===== config.mk =====
export PLATFORM = ihp-sg13g2
export DESIGN_NAME = sipo_frame_ctrl
export DESIGN_NICKNAME = d
export VERILOG_FILES = /design/src/rtl/sipo_frame_ctrl.sv
export SDC_FILE = /design/constraint.sdc
export NUM_CORES = 1
export LEC_CHECK = 0
export ABC_AREA = 1
export BUFFER_PORTS_ARGS = -buffer_cell sg13g2_buf_2
export CORE_AREA = 20 20 83 86
export CTS_CLUSTER_DIAMETER = 100
export CTS_CLUSTER_SIZE = 4
export DETAILED_ROUTE_END_ITERATION = 16
export DIE_AREA = 0 0 103 106
export GPL_ROUTABILITY_DRIVEN = 0
export GPL_TIMING_DRIVEN = 0
export HOLD_SLACK_MARGIN = 0.03
export PLACE_DENSITY_LB_ADDON = 0.1
export SYNTH_ARGS = -nofsm -noshare
export SYNTH_HDL_FRONTEND = slang
export SYNTH_SLANG_ARGS = --single-unit

===== constraint.sdc =====
create_clock -name clk -period 1.5 [get_ports clk]
set_clock_uncertainty 0.05 [all_clocks]
set_input_delay 0.15 -clock clk [delete_from_list [all_inputs] [get_ports clk]]
set_output_delay 0.15 -clock clk [all_outputs]
set_load 0.005 [all_outputs]

===== src/rtl/sipo_frame_ctrl.sv =====
// Serial-in / parallel-out frame assembler with a ready/valid handoff.
// Bits arrive one per valid beat and are collected into a WIDTH-bit word.
// A completed word is held until the consumer takes it. A frame start that
// arrives while a word is still waiting is dropped and flagged as an overrun.
module sipo_frame_ctrl #(
    parameter int WIDTH = 4
) (
    input  logic             clk,
    input  logic             rst_n,
    input  logic             start,
    input  logic             din,
    input  logic             din_valid,
    input  logic             out_ready,
    input  logic             clr_ovr,
    output logic [WIDTH-1:0] out_data,
    output logic             out_valid,
    output logic             busy,
    output logic             overrun,
    output logic [7:0]       frame_cnt
);

    localparam int CW = $clog2(WIDTH) + 1;
    // Counter value held just before the final bit of a frame is accepted
    localparam logic [CW-1:0] LAST_CNT = CW'(WIDTH - 1);

    typedef enum logic [1:0] {
        IDLE  = 2'd0,
        SHIFT = 2'd1,
        HOLD  = 2'd2
    } state_t;

    state_t           state_reg;
    state_t           state_next;
    logic [CW-1:0]    cnt_reg;
    logic [WIDTH-1:0] data_reg;
    logic [7:0]       frame_cnt_reg;
    logic             overrun_reg;

    // Control strobes produced by the next-state logic
    logic shift_en;   // accept din into the shift register this cycle
    logic restart;    // the accepted bit is bit 0 of a new frame
    logic handshake;  // held word is taken by the consumer
    logic ovr_set;    // frame start dropped while holding a word

    // State register
    always_ff @(posedge clk) begin
        if (!rst_n) begin
            state_reg <= IDLE;
        end else begin
            state_reg <= state_next;
        end
    end

    // Next-state and datapath control decode
    always_comb begin
        state_next = state_reg;
        shift_en   = 1'b0;
        restart    = 1'b0;
        handshake  = 1'b0;
        ovr_set    = 1'b0;
        case (state_reg)
            IDLE: begin
                if (start && din_valid) begin
                    shift_en   = 1'b1;
                    restart    = 1'b1;
                    state_next = SHIFT;
                end
            end
            SHIFT: begin
                // Without din_valid the frame simply stalls
                if (din_valid) begin
                    shift_en = 1'b1;
                    if (start) begin
                        // Abort and begin again with this bit as bit 0
                        restart = 1'b1;
                    end else if (cnt_reg == LAST_CNT) begin
                        state_next = HOLD;
                    end
                end
            end
            HOLD: begin
                if (out_ready) begin
                    handshake = 1'b1;
                    if (start && din_valid) begin
                        // Back-to-back: next frame starts in the handoff cycle
                        shift_en   = 1'b1;
                        restart    = 1'b1;
                        state_next = SHIFT;
                    end else begin
                        state_next = IDLE;
                    end
                end else if (start && din_valid) begin
                    ovr_set = 1'b1;
                end
            end
            default: begin
                state_next = IDLE;
            end
        endcase
    end

    // Outputs decoded directly from the state register (no extra lag)
    always_comb begin
        out_valid = (state_reg == HOLD);
        busy      = (state_reg != IDLE);
    end

    // Shift register, bit counter, delivered-frame counter and overrun flag
    always_ff @(posedge clk) begin
        if (!rst_n) begin
            data_reg      <= '0;
            cnt_reg       <= '0;
            frame_cnt_reg <= '0;
            overrun_reg   <= 1'b0;
        end else begin
            // New bits enter at the MSB so the first bit ends in bit 0
            if (shift_en) begin
                data_reg <= {din, data_reg[WIDTH-1:1]};
            end
            if (restart) begin
                cnt_reg <= CW'(1);
            end else if (shift_en) begin
                cnt_reg <= cnt_reg + 1'b1;
            end else if (handshake) begin
                cnt_reg <= '0;
            end
            if (handshake) begin
                frame_cnt_reg <= frame_cnt_reg + 8'd1;
            end
            // A set in the same cycle as a clear takes priority
            if (ovr_set) begin
                overrun_reg <= 1'b1;
            end else if (clr_ovr) begin
                overrun_reg <= 1'b0;
            end
        end
    end

    assign out_data  = data_reg;
    assign overrun   = overrun_reg;
    assign frame_cnt = frame_cnt_reg;

endmodule


# ---- After elaboration in Yosys (flattened, before gate mapping)
# Cells that the tools add are included.
dict set report totals {
  register_bits 18
  input_bits 7
  output_inout_bits 15
  word_cells 48
}
dict set report op_classes {
  addsub 2
  eq_ne 8
  mux 23
  bitwise_logic 1
  reduce_logical 8
}
# op count
set ops {}
lappend ops {{$mux W1} 13}
lappend ops {{$mux W2} 5}
lappend ops {{$ne A2 B2 Y1 const B} 5}
lappend ops {{$add A8 B1 Y8 const B} 1}
lappend ops {{$mux W3} 2}
lappend ops {{$pmux W1 S3} 2}
lappend ops {{$pmux W2 S3} 1}
lappend ops {{$reduce_bool A2 Y1} 3}
lappend ops {{$reduce_and A5 Y1} 1}
lappend ops {{$add A3 B1 Y3 const B} 1}
lappend ops {{$eq A3 B2 Y1 const B} 1}
lappend ops {{$reduce_bool A3 Y1} 1}
lappend ops {{$eq A2 B1 Y1 const B} 1}
lappend ops {{$eq A2 B2 Y1 const B} 1}
lappend ops {{$logic_not A2 Y1} 1}
lappend ops {{$reduce_or A2 Y1} 1}
lappend ops {{$logic_and A1 B1 Y1} 1}
lappend ops {{$not A1 Y1} 1}

# ---- Longest topological paths before layout
# Gate-level depths: netlist (run 1).
dict set report depth {
  depth_word 6
  depth_mapped 7
  depth_no_buf 7
}

# ---- Worst setup path after synthesis (run 1)
# Ideal clock, no wire load.
dict set report synth_timing {
  kind {flip-flop to flip-flop}
  startpoint {reg state_reg[0]}
  endpoint {reg frame_cnt_reg[7], in the netlist frame_cnt[7]}
  setup_time_ps 119
  arrival_time_ps 773
  t_required_ps 1331
  setup_slack_ps 558
  path_stages_with_launch 7
  n_path_buf 0
  synth_period_minus_slack_ps 942
  path_cell_list {dfrbpq_1 > inv_4 > nand3_1 > nor3_2 > nand3_1 > nand2b_2 > nor2b_2}
}
dict set report synth_between {
  elab_chain_len 2
}
# element line_no
set synth_rtl {}
lappend synth_rtl {{start, declared} 32} ;# state_t state_reg;
lappend synth_rtl {{start signal, assigned} 50} ;# state_reg <= state_next;
lappend synth_rtl {{$eq A2 B2 Y1} 61} ;# case (state_reg)
lappend synth_rtl {{$mux W1} 61}
lappend synth_rtl {{end signal, assigned} 128} ;# frame_cnt_reg <= frame_cnt_reg + 8'd1;
lappend synth_rtl {{end, declared} 36} ;# logic [7:0] frame_cnt_reg;
# Every way passes these cells.
# A chain may end at the register's enable or synchronous reset.

# ---- Worst setup path after layout (run 1)
dict set report layout_timing {
  startpoint {reg state_reg[1]}
  endpoint {reg frame_cnt_reg[7], in the netlist frame_cnt[7]}
}
# Same word-level chain as after synthesis.

==> results of run 1 <==
area by class of cell:
cell class / count / share of cell area [%]
Inverter: 15 / 4.38
Buffer: 1 / 0.365
Tie cell: 18 / 6.57
Clock buffer: 5 / 2.28
Sequential cell: 18 / 44.3
Multi-Input combinational cell: 70 / 31.7
Timing Repair Buffer: 22 / 9.85
Clock inverter: 2 / 0.547
synthesized netlist by cell type (2+ instances only):
cell	n
a21oi_1	12
and2_1	2
dfrbpq_1	18
inv_1	14
nand2_1	10
nand2b_1	2
nand3_1	4
nor2_1	14
nor2b_1	3
nor3_1	5
o21ai_1	8
per-layer routing:
metal	track usage (%)	up-vias
Metal3	5.89	5
Metal4	0	0
Metal5	0	-
Metal2	10.3	327
Metal1	-	429
stage by stage:
stage	utilization (%)	instance area (um2)
floorplan	-	1740
global placement	50.8	1920
detailed placement	51.2	1930
CTS	52.7	1990
global route	52.7	1990
finish	52.7	1990
critical path: stages (launching register included):
cell,delay [ns]
dfrbpq_1,0.23
nand3_1,0.23
nor3_2,0.19
nand3_1,0.16
nand2b_2,0.05
nor2b_2,0.10
path summary, 6_finish.rpt:
kind / to / slack [ns] / cells past startpoint
worst max-delay path: frame_cnt[7] / 0.37 / 5
worst min-delay path: overrun / 0.12 / 3
worst max register to register: frame_cnt[7] / 0.37 / 5
worst min register to register: out_data[0] / 0.24 / 2
report_power, final:
| part | internal, mW | switching [mW] |
|---|---|---|
| clock network | 0.0702 | 0.105 |
| registers | 0.663 | 0.00716 |
| logic | 0.0211 | 0.0332 |
| total | 0.755 | 0.146 |
kinds of logic (layout without fill, tap and decap cells):
kind of cell | after synthesis | count (layout) | synth area share, %
flip-flops | 18 | 18 | 54.7
XOR/XNOR | 1 | 1 | 0.900
other | 1 | 18 | 0.450
buffers and inverters | 16 | 45 | 5.85
AO/OA/AOI/OAI | 22 | 22 | 12.8
AND/OR/NAND/NOR | 47 | 47 | 25.3
==> flow_metrics.env, run 1 <==
export IMPL_grt_pass1_vias=786
export IMPL_worstSetupPathType="reg2reg"
export IMPL_p_per_area_nw_per_um2=453
export IMPL_num_rows=16
export IMPL_synth_area_top_cells="dfrbpq_1 55%, a21oi_1 6.7%, nor2_1 6.3%"
export IMPL_final_net_count=158
export IMPL_arrival_ns=1.15
export IMPL_wl_per_cell_um=18.0
export IMPL_min_period_over_period_pct=75.0
export IMPL_ir_drop_v=0.00268
export IMPL_largest_reg_flops=8
export IMPL_min_path_type="in2reg"
export IMPL_gr_usage_all_layers_pct=3.87
export IMPL_leakage_nw=114
export IMPL_timing_final_max_slew_violations=0
export IMPL_synth_area_per_cell_um2=15.4
export IMPL_gr_total_overflow=0
export IMPL_tightestPinTransition_ns=0.223
export IMPL_ioPinCount=22
export IMPL_hold_slack_ns=0.116
export IMPL_clock_path_buffers=2
export IMPL_design_core_area_um2=3770
export IMPL_max_slew_margin_pct=91.1
export IMPL_vias=761
export IMPL_post_place_ws_ns=0.385
export IMPL_top_layer_used="Metal4"
export IMPL_portBuffers=20
export IMPL_drive_above_1_share_pct=21.2
export IMPL_fmax_ghz=0.888
export IMPL_taps=0
export IMPL_dr_wl_metal4_um=21
export IMPL_synth_top_area_cell="dfrbpq_1"
export IMPL_setup_violations=0
export IMPL_area_growth_pct=23.3
export IMPL_synth_distinct_cells=24
export IMPL_final_common_cell="buf_2"
export IMPL_grt_max_degree=9
export IMPL_hold_path_startpoint="clr_ovr"
export IMPL_wl_um=2720
export IMPL_vias_per_cell=5.04
export IMPL_synth_seq_cells=18
export IMPL_fp_dieH_um=106
export IMPL_cts_tree="built"
export IMPL_synth_top_area_share_pct=54.7
export IMPL_cap_violations=0
export IMPL_clock_latency_ns=0.19
export IMPL_drv_fanout=0
export IMPL_setup_tns_ns=0
export IMPL_crit_path_max_fanout=5
export IMPL_r2r_start="state_reg[1]"
export IMPL_post_cts_setup_buffer_count=0
export IMPL_start_util_pct=42.7
export IMPL_ys_dominant_reg_cell="dfrbpq_1"
export IMPL_place_inst=144
export IMPL_finalHoldViolCount=0
export IMPL_syn_inst=105
export IMPL_required_ns=1.52
export IMPL_fp_dieW_um=103
export IMPL_ys_seq_area_share_pct=54.7
export IMPL_n_antenna_cell=0
export IMPL_cts_resized=0
export IMPL_multi_input_area_um2=630
export IMPL_drt_iter0_markers=61
export IMPL_dp_hpwl_um=2220
export IMPL_num_fill_cells=243
export IMPL_power_total_mw=0.900
export IMPL_path_clk_slew_ns=0.06
export IMPL_mostFrequentLayoutCells="25 x buf_2, 18 x dfrbpq_1, 18 x tiehi, 16 x inv_1, 14 x nor2_1"
export IMPL_wl_metal2_um=1540
export IMPL_rsz0062_at_grt="no"
export IMPL_numCtsBuffers=5
export IMPL_die_area_um2=10900
export IMPL_syn_area_um2=1610
export IMPL_final_cells=151
export IMPL_drt_pass1_iter_count=2
export IMPL_drc=0
export IMPL_timing_final_ws_setup_ns=0.374
export IMPL_critPathLaunch="state_reg[1]"
export IMPL_antenna_found_initial=0
export IMPL_ys_warn_count=1
export IMPL_cts_hold_buffers=0
export IMPL_dr_wl_metal3_um=1160
export IMPL_cts_root_buf="buf_2"
export IMPL_status="complete, no violations"
export IMPL_cp_start_kind="flip-flop"
export IMPL_crit_path_end_kind="flip-flop"
export IMPL_regArea_um2=882
export IMPL_h_tree_depth=2
export IMPL_grt_pass1_wl_um=4590
export IMPL_clock_sinks=18
export IMPL_ant_nets=0
export IMPL_period_needed_ns=1.13
(Power assumes the default switching activity.)
==> run 2: changes to the inputs <==
==> constraint.sdc (replaced) <==
create_clock -name clk -period 1.1 [get_ports clk]
set_clock_uncertainty 0.05 [all_clocks]
set_input_delay 0.11 -clock clk [delete_from_list [all_inputs] [get_ports clk]]
set_output_delay 0.11 -clock clk [all_outputs]
set_load 0.005 [all_outputs]
==> flow_metrics.env, run 2 (synthesized netlist as in run 1, its figures left out) <==
export IMPL_status="complete, no violations"
export IMPL_arrival_ns=1.08
export IMPL_clock_sinks=18
export IMPL_min_path_type="in2reg"
export IMPL_period_needed_ns=1.05
export IMPL_timing_final_max_slew_violations=0
export IMPL_cts_hold_buffers=0
export IMPL_drv_fanout=0
export IMPL_start_util_pct=42.7
export IMPL_die_area_um2=10900
export IMPL_rsz0062_at_grt="no"
export IMPL_wl_per_cell_um=18.6
export IMPL_num_rows=16
export IMPL_vias_per_cell=5.15
export IMPL_leakage_nw=111
export IMPL_reg2regPathDepth=7
export IMPL_fmax_ghz=0.949
export IMPL_drc=0
export IMPL_hold_slack_ns=0.0750
export IMPL_cap_violations=0
export IMPL_wl_metal2_um=1650
export IMPL_path_cells="inv_4 -> nand3_1 -> buf_4 -> nor3_2 -> nand3_1 -> nand2b_2 -> nor2b_2"
export IMPL_cp_common_cell="nand3_1"
export IMPL_crit_path_end_kind="flip-flop"
export IMPL_grt_max_degree=9
export IMPL_reg2reg_to="frame_cnt[7]"
export IMPL_ioPinCount=22
export IMPL_dr_wl_metal3_um=1190
export IMPL_place_inst=144
export IMPL_final_cells=156
export IMPL_hold_path_startpoint="clr_ovr"
export IMPL_clock_path_buffers=2
export IMPL_critPathLaunch="state_reg[0]"
export IMPL_r2r_slack_ns=0.05
export IMPL_tightestPinTransition_ns=0.181
export IMPL_post_place_ws_ns=-0.0145
export IMPL_use_metal4_pct=0
export IMPL_max_slew_margin_pct=92.8
export IMPL_power_total_mw=1.23
export IMPL_ir_drop_v=0.00372
export IMPL_antenna_found_initial=0
export IMPL_fp_dieH_um=106
export IMPL_r2r_start="state_reg[0]"
export IMPL_grt_pass1_wl_um=4640
export IMPL_worstSetupPathType="reg2reg"
export IMPL_drive_above_1_share_pct=23.1
export IMPL_final_util_pct=54.1
export IMPL_area_growth_pct=26.5
export IMPL_numCtsBuffers=5
export IMPL_min_period_over_period_pct=95.8
export IMPL_timing_final_ws_setup_ns=0.0465
export IMPL_grt_pass1_vias=790
export IMPL_cp_start_kind="flip-flop"
export IMPL_largest_reg_flops=8
export IMPL_portBuffers=20
export IMPL_cts_tree="built"
export IMPL_gr_usage_all_layers_pct=3.94
export IMPL_mostFrequentLayoutCells="26 x buf_2, 18 x dfrbpq_1, 18 x tiehi, 15 x inv_1, 14 x nor2_1"
export IMPL_slowest_delay_ns=0.22
export IMPL_final_common_cell="buf_2"
export IMPL_h_tree_depth=2
export IMPL_hold_depth=3
export IMPL_hold_end="overrun"
export IMPL_n_antenna_cell=0
export IMPL_drt_pass1_iter_count=4
export IMPL_wl_um=2900
export IMPL_top_usage_layer="Metal2"
export IMPL_ant_nets=0
export IMPL_clock_latency_ns=0.19
export IMPL_use_metal2_pct=10.5
export IMPL_dp_hpwl_um=2220
export IMPL_design_core_area_um2=3770
export IMPL_slowest_stage="dfrbpq_1"
export IMPL_final_net_count=163
export IMPL_dr_wl_metal4_um=69
export IMPL_drt_iter0_markers=62
export IMPL_cts_root_buf="buf_2"
export IMPL_vias=803
export IMPL_path_clk_slew_ns=0.06
export IMPL_crit_path_max_fanout=4
export IMPL_finalHoldViolCount=0
export IMPL_metal3_usage_pct=5.92
export IMPL_setup_violations=0
export IMPL_taps=0
export IMPL_required_ns=1.12
export IMPL_fp_dieW_um=103
export IMPL_gr_total_overflow=0
export IMPL_p_per_area_nw_per_um2=605
run 2: cell types whose count changed in the layout (fill, tap and decap cells not counted):
| cell | previous run | this run |
|---|---|---|
| buf_4 | 0 | 1 |
| inv_1 | 16 | 15 |
| inv_2 | 0 | 1 |
| a21oi_2 | 1 | 2 |
| buf_1 | 3 | 6 |
| buf_2 | 25 | 26 |
| a21oi_1 | 12 | 11 |
run 2: worst max-delay path by stage:
stage,end,slack [ns],cells after the start
final,frame_cnt[7],0.05,7
after floorplan,frame_cnt[7],0.16,6
after global routing,frame_cnt[5],0.005,8
after global placement,frame_cnt[7],0.03,5
after CTS,cnt_reg[1],0.03,8
after detailed placement,frame_cnt[7],-0.01,5
run 2: layer usage:
layer   share of wire, %  vias up
Metal5                 0        -
Metal1                 -      437
Metal3                41       19
Metal4               2.4        0
Metal2                57      347
run 2: critical path, delay by kind of cell (launching register included):
family | cells | cell delay [ns]
flip-flops | 1 | 0.22
buffers and inverters | 2 | 0.14
AND/OR/NAND/NOR | 5 | 0.52
run 2: cell type report:
class                           instances  area (um2)
Buffer                                  1        7.26
Clock buffer                            5        45.4
Clock inverter                          2        10.9
Fill cell                             241        1730
Inverter                               15        88.9
Multi-Input combinational cell         70         635
Sequential cell                        18         882
Tie cell                               18         131
Timing Repair Buffer                   27         241
run 2: power by group:
part / switching [mW] / total (mW) / internal, mW
registers: 0.00987 / 0.914 / 0.904
logic: 0.0474 / 0.0773 / 0.0298
clock network: 0.147 / 0.243 / 0.0959
run 2: through the flow:
step | cell area, um2 | TNS [ns]
after CTS | 2010 | 0
after global placement | 1920 | 0
final | 2040 | 0
after detailed placement | 1930 | -0.0145
after global routing | 2040 | 0
after floorplan | 1740 | 0
run 2: timing repair:
action | in CTS | in global routing
pin swaps | 2 | 2
endpoints found under the hold margin | 0 | 0
resized for setup | 0 | 3
setup buffers | 2 | 3
setup endpoints to repair | 1 | 7
==> run 3: changes to the inputs <==
--- a/config.mk
+++ b/config.mk
@@ -15,7 +15,8 @@
 export GPL_ROUTABILITY_DRIVEN = 0
 export GPL_TIMING_DRIVEN = 0
 export HOLD_SLACK_MARGIN = 0.03
-export PLACE_DENSITY_LB_ADDON = 0.1
+export PLACE_DENSITY = 0.72
+export SKIP_CTS_REPAIR_TIMING = 1
 export SYNTH_ARGS = -nofsm -noshare
 export SYNTH_HDL_FRONTEND = slang
 export SYNTH_SLANG_ARGS = --single-unit
==> flow_metrics.env, run 3 (synthesized netlist as in run 1, its figures left out) <==
export IMPL_status="complete, no violations"
export IMPL_min_path_type="in2reg"
export IMPL_rsz0062_at_grt="yes"
export IMPL_drt_pass1_iter_count=4
export IMPL_dp_hpwl_um=2280
export IMPL_path_clk_slew_ns=0.06
export IMPL_required_ns=1.13
export IMPL_setup_tns_ns=0
export IMPL_critPathTopFamily="simple AND/OR/NAND/NOR gates"
export IMPL_fp_dieW_um=103
export IMPL_p_switching_mw=0.205
export IMPL_swShare_pct=16.5
export IMPL_cts_tree="built"
export IMPL_start_util_pct=42.7
export IMPL_numCtsBuffers=5
export IMPL_design_core_area_um2=3770
export IMPL_cp_num_buf_inv=1
export IMPL_area_growth_pct=28.7
export IMPL_antenna_found_initial=0
export IMPL_cp_start_kind="flip-flop"
export IMPL_final_common_cell="buf_2"
export IMPL_clock_path_buffers=2
export IMPL_grt_max_degree=9
export IMPL_p_per_area_nw_per_um2=597
export IMPL_ioPinCount=22
export IMPL_worstSetupPathType="reg2reg"
export IMPL_drt_iter0_markers=28
export IMPL_vias=827
export IMPL_final_util_pct=55.0
export IMPL_fp_dieH_um=106
export IMPL_slowest_delay_ns=0.22
export IMPL_final_net_count=167
export IMPL_placed_cell_area_um2=1930
export IMPL_portBuffers=20
export IMPL_timing_final_max_slew_violations=0
export IMPL_cap_violations=0
export IMPL_gr_usage_all_layers_pct=3.98
export IMPL_period_needed_ns=1.09
export IMPL_num_rows=16
export IMPL_drv_fanout=0
export IMPL_stdcell_area_um2=2080
export IMPL_setup_violations=0
export IMPL_p_clk_share_pct=19.5
export IMPL_vias_per_cell=5.17
export IMPL_path_cells="inv_4 -> nand3_1 -> nor3_2 -> nand3_1 -> nand2b_2 -> nor2b_2"
export IMPL_crit_path_max_fanout=5
export IMPL_post_place_ws_ns=0.00223
export IMPL_final_cells=160
export IMPL_wl_um=2980
export IMPL_ir_drop_v=0.00638
export IMPL_leakage_nw=110
export IMPL_wl_per_cell_um=18.6
export IMPL_hold_slack_ns=0.0742
export IMPL_finalHoldViolCount=0
export IMPL_cts_root_buf="buf_2"
export IMPL_power_total_mw=1.24
export IMPL_drive_above_1_share_pct=24.4
export IMPL_tightestPinTransition_ns=0.247
export IMPL_arrival_ns=1.13
export IMPL_crit_path_end_kind="flip-flop"
export IMPL_fmax_ghz=0.914
export IMPL_mostFrequentLayoutCells="26 x buf_2, 18 x tiehi, 16 x inv_1, 16 x dfrbpq_1, 12 x nor2_1"
export IMPL_gr_total_overflow=0
export IMPL_cp_common_cell="nand3_1"
export IMPL_clock_sinks=18
export IMPL_pwr_share_seq_pct=73.8
export IMPL_ant_nets=0
export IMPL_timing_final_ws_setup_ns=0.00592
export IMPL_min_period_over_period_pct=99.5
export IMPL_slowest_stage="nand3_1"
export IMPL_place_inst=144
export IMPL_grt_pass1_wl_um=4560
export IMPL_clock_latency_ns=0.19
export IMPL_drc=0
export IMPL_taps=0
export IMPL_largest_reg_flops=8
export IMPL_p_int_mw=1.03
export IMPL_combinationalPowerShare_pct=6.7
export IMPL_die_area_um2=10900
export IMPL_h_tree_depth=2
export IMPL_n_antenna_cell=0
export IMPL_grt_pass1_vias=794
export IMPL_max_slew_margin_pct=90.2
run 3: changes by cell type in the layout (fill, tap and decap cells not counted):
cell,delta
dfrbpq_2,+2
nor2b_2,+1
buf_1,+5
inv_1,+1
buf_4,-1
nor2_1,-2
inv_2,-1
nor2_2,+2
nor2b_1,-1
dfrbpq_1,-2
run 3: cell type report:
class / instances / area (um2)
buffer: 1 / 7.26
clock buffer: 5 / 45.4
clock inverter: 2 / 10.9
fill: 240 / 1700
inverter: 15 / 87.1
multi-input combinational: 70 / 646
sequential: 18 / 885
tie: 18 / 131
timing repair buffer: 31 / 263
run 3: routing by layer:
metal | GRT usage, % | share of wire (%) | routed length [um] | vias up
Metal5 | 0 | 0 | 0 | -
Metal4 | 0 | 4.5 | 133 | 0
Metal2 | 9.75 | 50 | 1500 | 352
Metal3 | 6.62 | 45 | 1340 | 31
Metal1 | - | - | - | 444
run 3: power groups by stage:
stage / registers, mW / logic (mW) / clock network [mW]
after global routing: 0.914 / 0.0946 / 0.278
after floorplan: 0.928 / 0.0437 / 0
after detailed placement: 0.929 / 0.0751 / 0
after CTS: 0.913 / 0.0756 / 0.251
final: 0.915 / 0.0827 / 0.241
after global placement: 0.928 / 0.0702 / 0
run 3: worst register-to-register path, delay by kind of cell, from the launching register on:
family	cells	stage delay [ns]
DFF	1	0.21
buffers and inverters	1	0.03
and+or+nand+nor	5	0.70
run 3: final timing paths:
path | start | endpoint | slack, ns | depth (start not counted)
worst min register to register | out_data[0] | out_data[0] | 0.24 | 2
worst max-delay path | state_reg[0] | frame_cnt[7] | 0.006 | 6
worst min-delay path | clr_ovr | overrun | 0.07 | 3
worst max register to register | state_reg[0] | frame_cnt[7] | 0.006 | 6
